$ cat config.mk
export PLATFORM = ihp-sg13g2
export DESIGN_NAME = seq_ctrl
export DESIGN_NICKNAME = d
export VERILOG_FILES = /design/src/rtl/seq_ctrl.sv
export SDC_FILE = /design/constraint.sdc
export NUM_CORES = 1
export LEC_CHECK = 0
export BUFFER_PORTS_ARGS = -buffer_cell sg13g2_buf_2
export CAP_MARGIN = 15
export CORE_ASPECT_RATIO = 1.75
export CORE_MARGIN = 20
export CORE_UTILIZATION = 60
export CTS_BUF_LIST = sg13g2_buf_8
export DETAILED_ROUTE_END_ITERATION = 10
export HOLD_SLACK_MARGIN = 0.02
export PLACE_DENSITY = 0.89
export SLEW_MARGIN = 15
export SYNTH_ARGS = -nofsm -noshare
export SYNTH_HDL_FRONTEND = slang
export SYNTH_SLANG_ARGS = --single-unit
$ cat constraint.sdc
create_clock -name clk -period 11.7 [get_ports clk]
set_input_delay 1.17 -clock clk [delete_from_list [all_inputs] [get_ports clk]]
set_output_delay 1.17 -clock clk [all_outputs]
set_load 0.05 [all_outputs]
$ cat src/rtl/seq_ctrl.sv
// Y86-64 sequential-processor sequencer: owns PC, CC and stat, and steps one stage per cycle.
// Latency is 6 cycles per instruction plus one per MEMORY cycle stalled on dmem_ready; run=0 holds in FETCH.
module seq_ctrl #(
  parameter logic [63:0] RESET_PC     = 64'd0,
  parameter int          MEM_WAIT_MAX = 15
) (
  input  logic        clk,
  input  logic        rst,
  input  logic        run,
  input  logic [3:0]  icode,
  input  logic [3:0]  ifun,
  input  logic        instr_valid,
  input  logic        memory_error,
  input  logic [63:0] valC,
  input  logic [63:0] valP,
  input  logic [63:0] valM,
  input  logic        cnd,
  input  logic [2:0]  CC_out,
  input  logic        dmem_ready,
  input  logic        dmem_error,
  output logic [63:0] PC,
  output logic [2:0]  CC_in,
  output logic        fetch_en,
  output logic        decode_en,
  output logic        execute_en,
  output logic        mem_en,
  output logic        wb_en,
  output logic [2:0]  stat,
  output logic        halted,
  output logic [31:0] instr_count
);

  localparam int WCW = (MEM_WAIT_MAX < 1) ? 1 : $clog2(MEM_WAIT_MAX + 1);
  localparam logic [WCW-1:0] WAIT_LIM = WCW'(MEM_WAIT_MAX);
  localparam logic [WCW-1:0] WAIT_ONE = WCW'(1);

  localparam logic [2:0] S_FETCH     = 3'd0;
  localparam logic [2:0] S_DECODE    = 3'd1;
  localparam logic [2:0] S_EXECUTE   = 3'd2;
  localparam logic [2:0] S_MEMORY    = 3'd3;
  localparam logic [2:0] S_WRITEBACK = 3'd4;
  localparam logic [2:0] S_PCUPD     = 3'd5;
  localparam logic [2:0] S_HALT      = 3'd6;

  localparam logic [2:0] STAT_AOK = 3'd1;
  localparam logic [2:0] STAT_HLT = 3'd2;
  localparam logic [2:0] STAT_ADR = 3'd3;
  localparam logic [2:0] STAT_INS = 3'd4;

  localparam logic [3:0] I_HALT   = 4'h0;
  localparam logic [3:0] I_CMOVXX = 4'h2;
  localparam logic [3:0] I_IRMOVQ = 4'h3;
  localparam logic [3:0] I_RMMOVQ = 4'h4;
  localparam logic [3:0] I_MRMOVQ = 4'h5;
  localparam logic [3:0] I_OPQ    = 4'h6;
  localparam logic [3:0] I_JXX    = 4'h7;
  localparam logic [3:0] I_CALL   = 4'h8;
  localparam logic [3:0] I_RET    = 4'h9;
  localparam logic [3:0] I_PUSHQ  = 4'hA;
  localparam logic [3:0] I_POPQ   = 4'hB;

  logic [2:0]     state_q, state_d;
  logic [63:0]    pc_q, pc_d;
  logic [2:0]     cc_q, cc_d;
  logic [2:0]     stat_q, stat_d;
  logic [31:0]    cnt_q, cnt_d;
  logic [WCW-1:0] wait_q, wait_d;
  logic           cnd_q, cnd_d;
  logic [3:0]     icode_q, icode_d;
  logic [3:0]     ifun_q, ifun_d;
  logic [63:0]    valc_q, valc_d;
  logic [63:0]    valp_q, valp_d;
  logic [63:0]    valm_q, valm_d;

  logic        is_mem;
  logic        wb_need;
  logic [63:0] next_pc;

  always_comb begin
    is_mem = 1'b0;
    case (icode_q)
      I_RMMOVQ, I_MRMOVQ, I_CALL, I_RET, I_PUSHQ, I_POPQ: is_mem = 1'b1;
      default:                                            is_mem = 1'b0;
    endcase
  end

  always_comb begin
    wb_need = 1'b0;
    case (icode_q)
      I_IRMOVQ, I_MRMOVQ, I_OPQ, I_CALL, I_RET, I_PUSHQ, I_POPQ: wb_need = 1'b1;
      I_CMOVXX:                                                  wb_need = cnd_q;
      default:                                                   wb_need = 1'b0;
    endcase
  end

  always_comb begin
    next_pc = valp_q;
    if (icode_q == I_CALL) begin
      next_pc = valc_q;
    end else if (icode_q == I_JXX && cnd_q) begin
      next_pc = valc_q;
    end else if (icode_q == I_RET) begin
      next_pc = valm_q;
    end
  end

  always_comb begin
    state_d = state_q;
    pc_d    = pc_q;
    cc_d    = cc_q;
    stat_d  = stat_q;
    cnt_d   = cnt_q;
    wait_d  = wait_q;
    cnd_d   = cnd_q;
    icode_d = icode_q;
    ifun_d  = ifun_q;
    valc_d  = valc_q;
    valp_d  = valp_q;
    valm_d  = valm_q;

    case (state_q)
      S_FETCH: begin
        if (run) begin
          icode_d = icode;
          ifun_d  = ifun;
          valc_d  = valC;
          valp_d  = valP;
          state_d = S_DECODE;
        end
      end
      S_DECODE: begin
        if (memory_error) begin
          stat_d  = STAT_ADR;
          state_d = S_HALT;
        end else if (!instr_valid) begin
          stat_d  = STAT_INS;
          state_d = S_HALT;
        end else if (icode_q == I_HALT) begin
          stat_d  = STAT_HLT;
          state_d = S_HALT;
        end else begin
          state_d = S_EXECUTE;
        end
      end
      S_EXECUTE: begin
        cnd_d = cnd;
        if (icode_q == I_OPQ) begin
          cc_d = CC_out;
        end
        state_d = S_MEMORY;
      end
      S_MEMORY: begin
        if (!is_mem) begin
          state_d = S_WRITEBACK;
        end else if (dmem_error) begin
          stat_d  = STAT_ADR;
          state_d = S_HALT;
          wait_d  = '0;
        end else if (dmem_ready) begin
          valm_d  = valM;
          state_d = S_WRITEBACK;
          wait_d  = '0;
        end else if (wait_q == WAIT_LIM) begin
          // Ready never came within the allowed window: treat as an address fault.
          stat_d  = STAT_ADR;
          state_d = S_HALT;
          wait_d  = '0;
        end else begin
          wait_d = wait_q + WAIT_ONE;
        end
      end
      S_WRITEBACK: begin
        state_d = S_PCUPD;
      end
      S_PCUPD: begin
        pc_d    = next_pc;
        cnt_d   = cnt_q + 32'd1;
        state_d = S_FETCH;
      end
      S_HALT: begin
        state_d = S_HALT;
      end
      default: begin
        stat_d  = STAT_INS;
        state_d = S_HALT;
      end
    endcase
  end

  always_ff @(posedge clk or posedge rst) begin
    if (rst) begin
      state_q <= S_FETCH;
      pc_q    <= RESET_PC;
      cc_q    <= 3'b100;
      stat_q  <= STAT_AOK;
      cnt_q   <= 32'd0;
      wait_q  <= '0;
      cnd_q   <= 1'b0;
      icode_q <= 4'h0;
      ifun_q  <= 4'h0;
      valc_q  <= 64'd0;
      valp_q  <= 64'd0;
      valm_q  <= 64'd0;
    end else begin
      state_q <= state_d;
      pc_q    <= pc_d;
      cc_q    <= cc_d;
      stat_q  <= stat_d;
      cnt_q   <= cnt_d;
      wait_q  <= wait_d;
      cnd_q   <= cnd_d;
      icode_q <= icode_d;
      ifun_q  <= ifun_d;
      valc_q  <= valc_d;
      valp_q  <= valp_d;
      valm_q  <= valm_d;
    end
  end

  // ifun is consumed by the execute stage directly; the held copy is kept for observability only.
  logic unused_ifun;
  assign unused_ifun = ^ifun_q;

  assign PC          = pc_q;
  assign CC_in       = cc_q;
  assign stat        = stat_q;
  assign instr_count = cnt_q;
  assign halted      = (state_q == S_HALT);
  assign fetch_en    = (state_q == S_FETCH) && run;
  assign decode_en   = (state_q == S_DECODE);
  assign execute_en  = (state_q == S_EXECUTE);
  assign mem_en      = (state_q == S_MEMORY) && is_mem;
  assign wb_en       = (state_q == S_WRITEBACK) && wb_need;

endmodule

==> impl_metrics.env, run 1 <==
export IMPL_post_route_util_pct=72.2
export IMPL_postRouteAntennaNets=0
export IMPL_wl_metal2_um=27900
export IMPL_ys_seq_elements=306
export IMPL_nNetsFinal=1701
export IMPL_final_cell_mix="buf_2 (314), dfrbpq_1 (306), mux2_1 (261)"
export IMPL_clk_latency_ns=0.28
export IMPL_status="complete, no violations"
export IMPL_cp_start_kind="primary input"
export IMPL_instances_no_fill=1490
export IMPL_cp_max_fo=5
export IMPL_drv_fanout=0
export IMPL_wl_um=50300
export IMPL_wl_per_cell_um=33.8
export IMPL_cp_top_family="buffers and inverters"
export IMPL_initial_core_util_pct=61.5
export IMPL_crit_slowest_cell="buf_2"
export IMPL_io_pins=319
export IMPL_htree_levels=3
export IMPL_grtUsageTotal_pct=11.2
export IMPL_synth_avg_cell_area_um2=22.9
export IMPL_crit_path_end_kind="output port"
export IMPL_yosys_top_cells_area="dfrbpq_1 (61%), mux2_1 (19%), o21ai_1 (2.9%)"
export IMPL_synth_warnings=1
export IMPL_fin_crit_sh_pct=23.8
export IMPL_synth_distinct_cells=33
export IMPL_die_h_um=307
export IMPL_antenna_diode_count=0
export IMPL_via_per_inst=6.32
export IMPL_cap_violations=0
export IMPL_core_um2=39700
export IMPL_period_minus_slack_ns=2.78
export IMPL_path_buf_inv=3
export IMPL_drtPass1Iterations=4
export IMPL_numCtsBuffers=48
export IMPL_cts_buffer_depth=3
export IMPL_fmax_ghz=0.359
export IMPL_syn_cell_area_um2=24400
export IMPL_drv_slew=0
export IMPL_cts_root_buf="buf_8"
export IMPL_synth_top_area_share_pct=61.5
export IMPL_ctsHoldBuffers=0
export IMPL_vias=9419
export IMPL_p_per_area_nw_per_um2=128
export IMPL_dp_cells=1440
export IMPL_wl_metal3_um=21000
export IMPL_cp_cell_sequence="buf_2 -> nand2_1 -> inv_1 -> buf_2"
export IMPL_crit_type="in -> out"
export IMPL_dieArea_um2=59000
export IMPL_worstPathRequired_ns=10.53
export IMPL_first_iter_violations=587
export IMPL_hold_viol=0
export IMPL_whs_ns=0.283
export IMPL_drc=0
export IMPL_path_clk_slew_ns=0.03
export IMPL_portBuffers=314
export IMPL_critPathMostFrequentCell="buf_2"
export IMPL_antenna_found_initial=0
export IMPL_dp_hpwl_um=39900
export IMPL_fp_dieW_um=192
export IMPL_core_rowCount=69
export IMPL_synth_ff_type="dfrbpq_1"
export IMPL_rsz0062_at_grt="no"
export IMPL_tightest_slew_ns=0.354
export IMPL_p_leak_nw=926
export IMPL_final_common_cell="buf_2"
export IMPL_drive_above_1_share_pct=24.7
export IMPL_cp_slowest_stage_delay_ns=0.18
export IMPL_cts_resized=0
export IMPL_metal4RoutedLength_um=1410
export IMPL_place_gp_congestion=0.596
export IMPL_grt_pass1_wl_um=74900
export IMPL_seq_area_frac_synth_pct=61.5
export IMPL_grt_overflow=0
export IMPL_syn2layout_area_growth_pct=17.5
export IMPL_grt_max_degree=9
export IMPL_postSynthCellCount=1065
export IMPL_nWellTaps=0
export IMPL_hold_path_class="reg -> reg"
export IMPL_arrival_ns=1.61
export IMPL_slew_headroom_pct=85.9
export IMPL_cts_sinks=306
export IMPL_cts_tree="built"
export IMPL_grt_pass1_vias=9727
export IMPL_irDropWorstVdd_mv=1.60
export IMPL_skew_ns=0.00526
export IMPL_synth_top_area_cell="dfrbpq_1"
export IMPL_cts_post_setup_buffers_inserted=0
export IMPL_final_setup_tns_ns=0
export IMPL_setup_viol=0
export IMPL_syn_nets=1276
## metrics by stage
step	setup slack [ns]	total power, mW	cell area (µm²)
2_1_floorplan	5.16	2.88	24400
3_3_place_gp	8.74	3.08	27500
6_report	8.92	3.67	28600
3_5_place_dp	8.72	3.12	27500
5_1_grt	8.88	3.81	28600
4_1_cts	8.92	3.68	28600
## cell type report
cell class,instances,area (µm²)
fillers,1577,11000
repair buffers,448,3820
multi-input cells,673,8590
clock inverters,1,18.1
clock buffers,49,1160
flip-flops and latches,306,15000
inverters,13,70.8
## worst reg2reg max path, stage by stage, from the launching register on
cell	delay, ns
dfrbpq_1	0.23
buf_1	0.16
nor3_1	0.07
nand2_1	0.07
buf_1	0.23
buf_1	0.25
buf_1	0.23
buf_1	0.20
buf_1	0.25
buf_1	0.21
mux2_1	0.20
## cells in the mapped netlist, types with 2 or more instances
cell type and instances:
dfrbpq_1 306, mux2_1 261, nand2_1 85, o21ai_1 77, a21oi_1 71, nor2b_1 69
buf_1 40, xnor2_1 24, buf_2 21, inv_1 13, nand4_1 13, nor2_1 11
nand3_1 10, buf_8 9, xor2_1 8, nor3_1 7, nand2b_1 6, a21o_1 5
and3_1 5, or2_1 5, buf_4 3, nor4_1 3, a22oi_1 2, and2_1 2
## flip-flops by register name, summed over array words and instances (netlist names)
name,flops
PC,64
CC_in,3
instr_count,32
state_q,3
wait_q,4
valp_q,64
valc_q,64
valm_q,64
cnd_q,1
stat,3
icode_q,4
## report_power, final
part / switching (mW) / internal, mW / total [mW]
Clock: 0.247 / 0.310 / 0.558
Sequential: 0.163 / 2.01 / 2.17
Combinational: 0.490 / 0.451 / 0.941
Total: 0.901 / 2.77 / 3.67
## worst paths after layout
kind                             from  slack [ns]  depth (start not counted)    endpoint
min in group asynchronous         rst        1.23                          2  valc_q[13]
max reg2reg                state_q[1]        9.47                         10  valc_q[21]
min                            PC[55]        0.28                          2      PC[55]
min reg2reg                    PC[55]        0.28                          2      PC[55]
max in group asynchronous         rst        9.11                          8  valp_q[52]
max                               run        8.92                          4    fetch_en
## layer usage
layer	share of wire [%]	track usage, %	up-vias
Metal1	-	-	4798
Metal2	55	29.9	4391
Metal3	42	16.3	230
Metal4	2.8	0.180	0
Metal5	0	0	-
## cells by family (layout without fill, tap and decap cells)
| family | count (synthesis) | count (layout) | synth area share, % |
|---|---|---|---|
| buffers and inverters | 86 | 511 | 3.31 |
| DFF | 306 | 306 | 61.5 |
| AOI/OAI and AO/OA | 156 | 156 | 5.91 |
| and+or+nand+nor | 224 | 224 | 7.98 |
| xor gates and xnor gates | 32 | 32 | 1.90 |
| muxes | 261 | 261 | 19.4 |
(Power assumes the default switching activity.)
==> run 2: changes to the inputs <==
--- a/config.mk
+++ b/config.mk
@@ -9,11 +9,11 @@
 export CAP_MARGIN = 15
 export CORE_ASPECT_RATIO = 1.75
 export CORE_MARGIN = 20
-export CORE_UTILIZATION = 60
+export CORE_UTILIZATION = 50
 export CTS_BUF_LIST = sg13g2_buf_8
 export DETAILED_ROUTE_END_ITERATION = 10
 export HOLD_SLACK_MARGIN = 0.02
-export PLACE_DENSITY = 0.89
+export PLACE_DENSITY = 0.79
 export SLEW_MARGIN = 15
 export SYNTH_ARGS = -nofsm -noshare
 export SYNTH_HDL_FRONTEND = slang
==> constraint.sdc (replaced) <==
create_clock -name clk -period 2.5 [get_ports clk]
set_input_delay 0.25 -clock clk [delete_from_list [all_inputs] [get_ports clk]]
set_output_delay 0.25 -clock clk [all_outputs]
set_load 0.05 [all_outputs]
==> impl_metrics.env, run 2 (synthesized netlist as in run 1, its figures left out) <==
export IMPL_status="complete, no violations"
export IMPL_cts_sinks=306
export IMPL_p_leak_nw=1410
export IMPL_nNetsFinal=1713
export IMPL_post_route_util_pct=60.1
export IMPL_cp_max_fo=8
export IMPL_crit_type="reg -> reg"
export IMPL_cts_buffer_depth=3
export IMPL_period_minus_slack_ns=1.92
export IMPL_cp_top_family="buffers and inverters"
export IMPL_cts_root_buf="buf_8"
export IMPL_crit_path_end_kind="flop"
export IMPL_vias=9205
export IMPL_syn2layout_area_growth_pct=18.0
export IMPL_final_common_cell="buf_2"
export IMPL_antenna_found_initial=0
export IMPL_dieArea_um2=68700
export IMPL_numCtsBuffers=48
export IMPL_cts_tree="built"
export IMPL_grt_overflow=0
export IMPL_drive_above_1_share_pct=25.4
export IMPL_grt_pass1_vias=9567
export IMPL_p_per_area_nw_per_um2=595
export IMPL_first_iter_violations=437
export IMPL_cts_post_setup_buffers_inserted=0
export IMPL_wl_per_cell_um=33.0
export IMPL_slew_headroom_pct=78.8
export IMPL_portBuffers=314
export IMPL_irDropWorstVdd_mv=5.26
export IMPL_dp_cells=1452
export IMPL_critPathMostFrequentCell="buf_1"
export IMPL_grt_pass1_wl_um=73400
export IMPL_cp_cell_sequence="nand3b_1 -> buf_1 -> buf_1 -> buf_1 -> buf_1 -> buf_1 -> buf_1 -> nand2_1 -> o21ai_1"
export IMPL_core_um2=47800
export IMPL_final_setup_tns_ns=0
export IMPL_htree_levels=3
export IMPL_path_clk_slew_ns=0.03
export IMPL_critPathLaunch="state_q[2]"
export IMPL_grt_max_degree=9
export IMPL_nWellTaps=0
export IMPL_fp_dieW_um=207
export IMPL_drtPass1Iterations=4
export IMPL_hp_start="CC_out[2]"
export IMPL_via_per_inst=6.13
export IMPL_cp_start_kind="flop"
export IMPL_grtUsageTotal_pct=9.49
export IMPL_final_cell_mix="buf_2 (324), dfrbpq_1 (306), mux2_1 (261)"
export IMPL_drv_slew=0
export IMPL_io_pins=319
export IMPL_instances_no_fill=1502
export IMPL_clk_latency_ns=0.29
export IMPL_path_buf_inv=6
export IMPL_hold_viol=0
export IMPL_hold_path_class="in -> reg"
export IMPL_worstPathRequired_ns=2.66
export IMPL_fin_crit_sh_pct=76.8
export IMPL_postRouteAntennaNets=0
export IMPL_rsz0062_at_grt="no"
export IMPL_cap_violations=0
export IMPL_r2r_start="state_q[2]"
export IMPL_die_h_um=332
export IMPL_dp_hpwl_um=40300
export IMPL_drv_fanout=0
export IMPL_tightest_slew_ns=0.530
export IMPL_crit_slowest_cell="buf_1"
export IMPL_ctsHoldBuffers=0
export IMPL_cp_slowest_stage_delay_ns=0.30
export IMPL_fmax_ghz=0.521
export IMPL_skew_ns=0.00704
export IMPL_arrival_ns=2.08
export IMPL_place_gp_congestion=0.576
export IMPL_wl_um=49600
export IMPL_core_rowCount=76
export IMPL_cts_resized=0
export IMPL_setup_viol=0
export IMPL_drc=0
export IMPL_initial_core_util_pct=51.0
export IMPL_antenna_diode_count=0
## run 2: stage by stage
step                hold slack, ns  setup WS (ns)  power, mW  instance area (µm²)
finish                       0.113          0.581       17.1                28800
global placement             0.271          0.673       14.5                27600
CTS                         0.0866          0.608       17.2                28800
detailed placement           0.277          0.626       14.6                27600
global route                0.0726          0.440       17.8                28800
floorplan                    0.263          0.708       13.3                24400
## run 2: worst register-to-register path, delay by kind of cell (launching register included)
family | cells | stage delay, ns
compound gates | 1 | 0.04
buf+inv | 6 | 1.28
flops | 1 | 0.25
simple gates | 2 | 0.23
## run 2: report_power, final
part | internal (mW) | switching [mW]
Sequential | 9.40 | 0.733
Clock | 1.45 | 1.17
Combinational | 2.13 | 2.24
## run 2: worst paths after layout
kind	cells after the start	to	slack, ns
min in group asynchronous	3	valm_q[56]	0.39
min reg2reg	2	PC[31]	0.28
min	2	CC_in[2]	0.11
max in group asynchronous	5	instr_count[26]	1.51
max reg2reg	9	PC[23]	0.58
max	9	PC[23]	0.58
## run 2: routing by layer
layer / wire length, µm / global-route usage (%) / vias up
Metal5: 0 / 0 / -
Metal3: 21700 / 14.6 / 153
Metal1: - / - / 4830
Metal2: 26700 / 24.2 / 4222
Metal4: 1220 / 0.101 / 0
## run 2: area by class of cell
type,count,area [µm²]
fillers,2302,19100
inverters,13,76.2
clock inverters,1,18.1
flip-flops and latches,306,15000
multi-input cells,673,8590
clock buffers,49,1160
repair buffers,460,3940
==> run 3: changes to the inputs <==
--- a/config.mk
+++ b/config.mk
@@ -9,11 +9,11 @@
 export CAP_MARGIN = 15
 export CORE_ASPECT_RATIO = 1.75
 export CORE_MARGIN = 20
-export CORE_UTILIZATION = 50
+export CORE_UTILIZATION = 56
 export CTS_BUF_LIST = sg13g2_buf_8
 export DETAILED_ROUTE_END_ITERATION = 10
 export HOLD_SLACK_MARGIN = 0.02
-export PLACE_DENSITY = 0.79
+export PLACE_DENSITY = 0.84
 export SLEW_MARGIN = 15
 export SYNTH_ARGS = -nofsm -noshare
 export SYNTH_HDL_FRONTEND = slang
==> constraint.sdc (replaced) <==
create_clock -name clk -period 2 [get_ports clk]
set_input_delay 0.2 -clock clk [delete_from_list [all_inputs] [get_ports clk]]
set_output_delay 0.2 -clock clk [all_outputs]
set_load 0.05 [all_outputs]
==> impl_metrics.env, run 3 (synthesized netlist as in run 1, its figures left out) <==
export IMPL_final_cell_mix="buf_2 (331), dfrbpq_1 (306), mux2_1 (261)"
export IMPL_dp_hpwl_um=41200
export IMPL_hp_start="CC_out[2]"
export IMPL_tightest_slew_ns=0.399
export IMPL_grtUsagemetal3_pct=16.0
export IMPL_htree_levels=3
export IMPL_dp_cells=1471
export IMPL_clk_latency_ns=0.28
export IMPL_cts_post_setup_buffers_inserted=0
export IMPL_cts_root_buf="buf_8"
export IMPL_hold_viol=0
export IMPL_portBuffers=314
export IMPL_dieArea_um2=62500
export IMPL_grt_overflow=0
export IMPL_crit_path_end_kind="output port"
export IMPL_whs_ns=0.0625
export IMPL_final_setup_tns_ns=0
export IMPL_core_rowCount=72
export IMPL_p_leak_nw=1090
export IMPL_ff2ff_setup_slack_ns=0.34
export IMPL_wl_metal2_um=27900
export IMPL_drv_slew=0
export IMPL_grt_pass1_wl_um=75400
export IMPL_p_per_area_nw_per_um2=743
export IMPL_status="complete, no violations"
export IMPL_period_minus_slack_ns=1.70
export IMPL_rsz0062_at_grt="no"
export IMPL_critPathLaunch="state_q[2]"
export IMPL_cp_start_kind="flop"
export IMPL_via_per_inst=6.17
export IMPL_io_pins=319
export IMPL_initial_core_util_pct=56.9
export IMPL_slew_headroom_pct=84.1
export IMPL_place_gp_congestion=0.581
export IMPL_wl_um=51100
export IMPL_cp_max_fo=8
export IMPL_hold_path_class="in -> reg"
export IMPL_irDropWorstVdd_mv=11.3
export IMPL_instances_no_fill=1521
export IMPL_final_common_cell="buf_2"
export IMPL_cts_tree="built"
export IMPL_drtPass1Iterations=4
export IMPL_vias=9382
export IMPL_post_route_util_pct=67.6
export IMPL_die_h_um=316
export IMPL_metal4RoutedLength_um=1180
export IMPL_arrival_ns=1.50
export IMPL_grt_use_metal2_pct=28.3
export IMPL_cts_buffer_depth=3
export IMPL_antenna_diode_count=0
export IMPL_fp_dieW_um=198
export IMPL_grt_pass1_vias=9796
export IMPL_cts_resized=0
export IMPL_syn2layout_area_growth_pct=18.8
export IMPL_drv_fanout=0
export IMPL_crit_type="reg -> out"
export IMPL_numCtsBuffers=48
export IMPL_wl_per_cell_um=33.6
export IMPL_drc=0
export IMPL_postRouteAntennaNets=0
export IMPL_use_metal4_pct=0.164
export IMPL_skew_ns=0.00604
export IMPL_nNetsFinal=1732
export IMPL_r2r_start="icode_q[2]"
export IMPL_nWellTaps=0
export IMPL_first_iter_violations=509
export IMPL_fin_crit_sh_pct=85.2
export IMPL_fmax_ghz=0.587
export IMPL_setup_viol=0
export IMPL_cts_sinks=306
export IMPL_worstPathRequired_ns=1.80
export IMPL_grt_busiest_layer="Metal2"
export IMPL_core_um2=42800
export IMPL_grt_max_degree=9
export IMPL_antenna_found_initial=0
export IMPL_ctsHoldBuffers=0
export IMPL_path_clk_slew_ns=0.03
export IMPL_grtUsageTotal_pct=10.7
export IMPL_drive_above_1_share_pct=25.8
export IMPL_cap_violations=0
export IMPL_wl_metal3_um=22000
[run 3: cell types whose count changed in the layout (fill, tap and decap cells not counted), sizes merged]
cell | previous run | this run
buf | 509 | 528
[run 3: final timing paths]
| path | end | cells after the start |
|---|---|---|
| setup / recovery | fetch_en | 4 |
| hold / removal | CC_in[2] | 2 |
| setup reg to reg | valm_q[48] | 7 |
| hold reg to reg | PC[58] | 2 |
| max in group asynchronous | instr_count[20] | 5 |
| min in group asynchronous | valp_q[46] | 3 |
[run 3: area by class of cell]
type | count | area, µm²
Timing Repair Buffer | 479 | 4140
Inverter | 13 | 76.2
Clock inverter | 1 | 18.1
Multi-Input combinational cell | 673 | 8590
Sequential cell | 306 | 15000
Fill cell | 1897 | 13900
Clock buffer | 49 | 1160
[run 3: where the power goes]
part | switching (mW) | internal [mW]
combinational | 2.87 | 2.68
sequential | 0.955 | 11.8
clock | 1.45 | 1.82
total | 5.28 | 16.2
[run 3: routing by layer]
layer   vias to the layer above  share of wire (%)
Metal1                     4881                  -
Metal3                      183                 43
Metal5                        -                  0
Metal2                     4318                 55
Metal4                        0                2.3
[run 3: per-stage QoR]
stage	setup slack, ns	instance area, µm²	power (mW)
floorplan	0.258	24400	16.7
global placement	0.424	27800	18.1
detailed placement	0.377	27800	18.3
CTS	0.232	29000	21.6
global route	0.122	29000	22.4
finish	0.296	29000	21.5
[run 3: worst max-delay path, stage by stage, from the launching register on]
cell      delay (ns)
dfrbpq_1        0.24
nor3_1          0.16
nand2_1         0.37
inv_1           0.24
buf_2           0.20
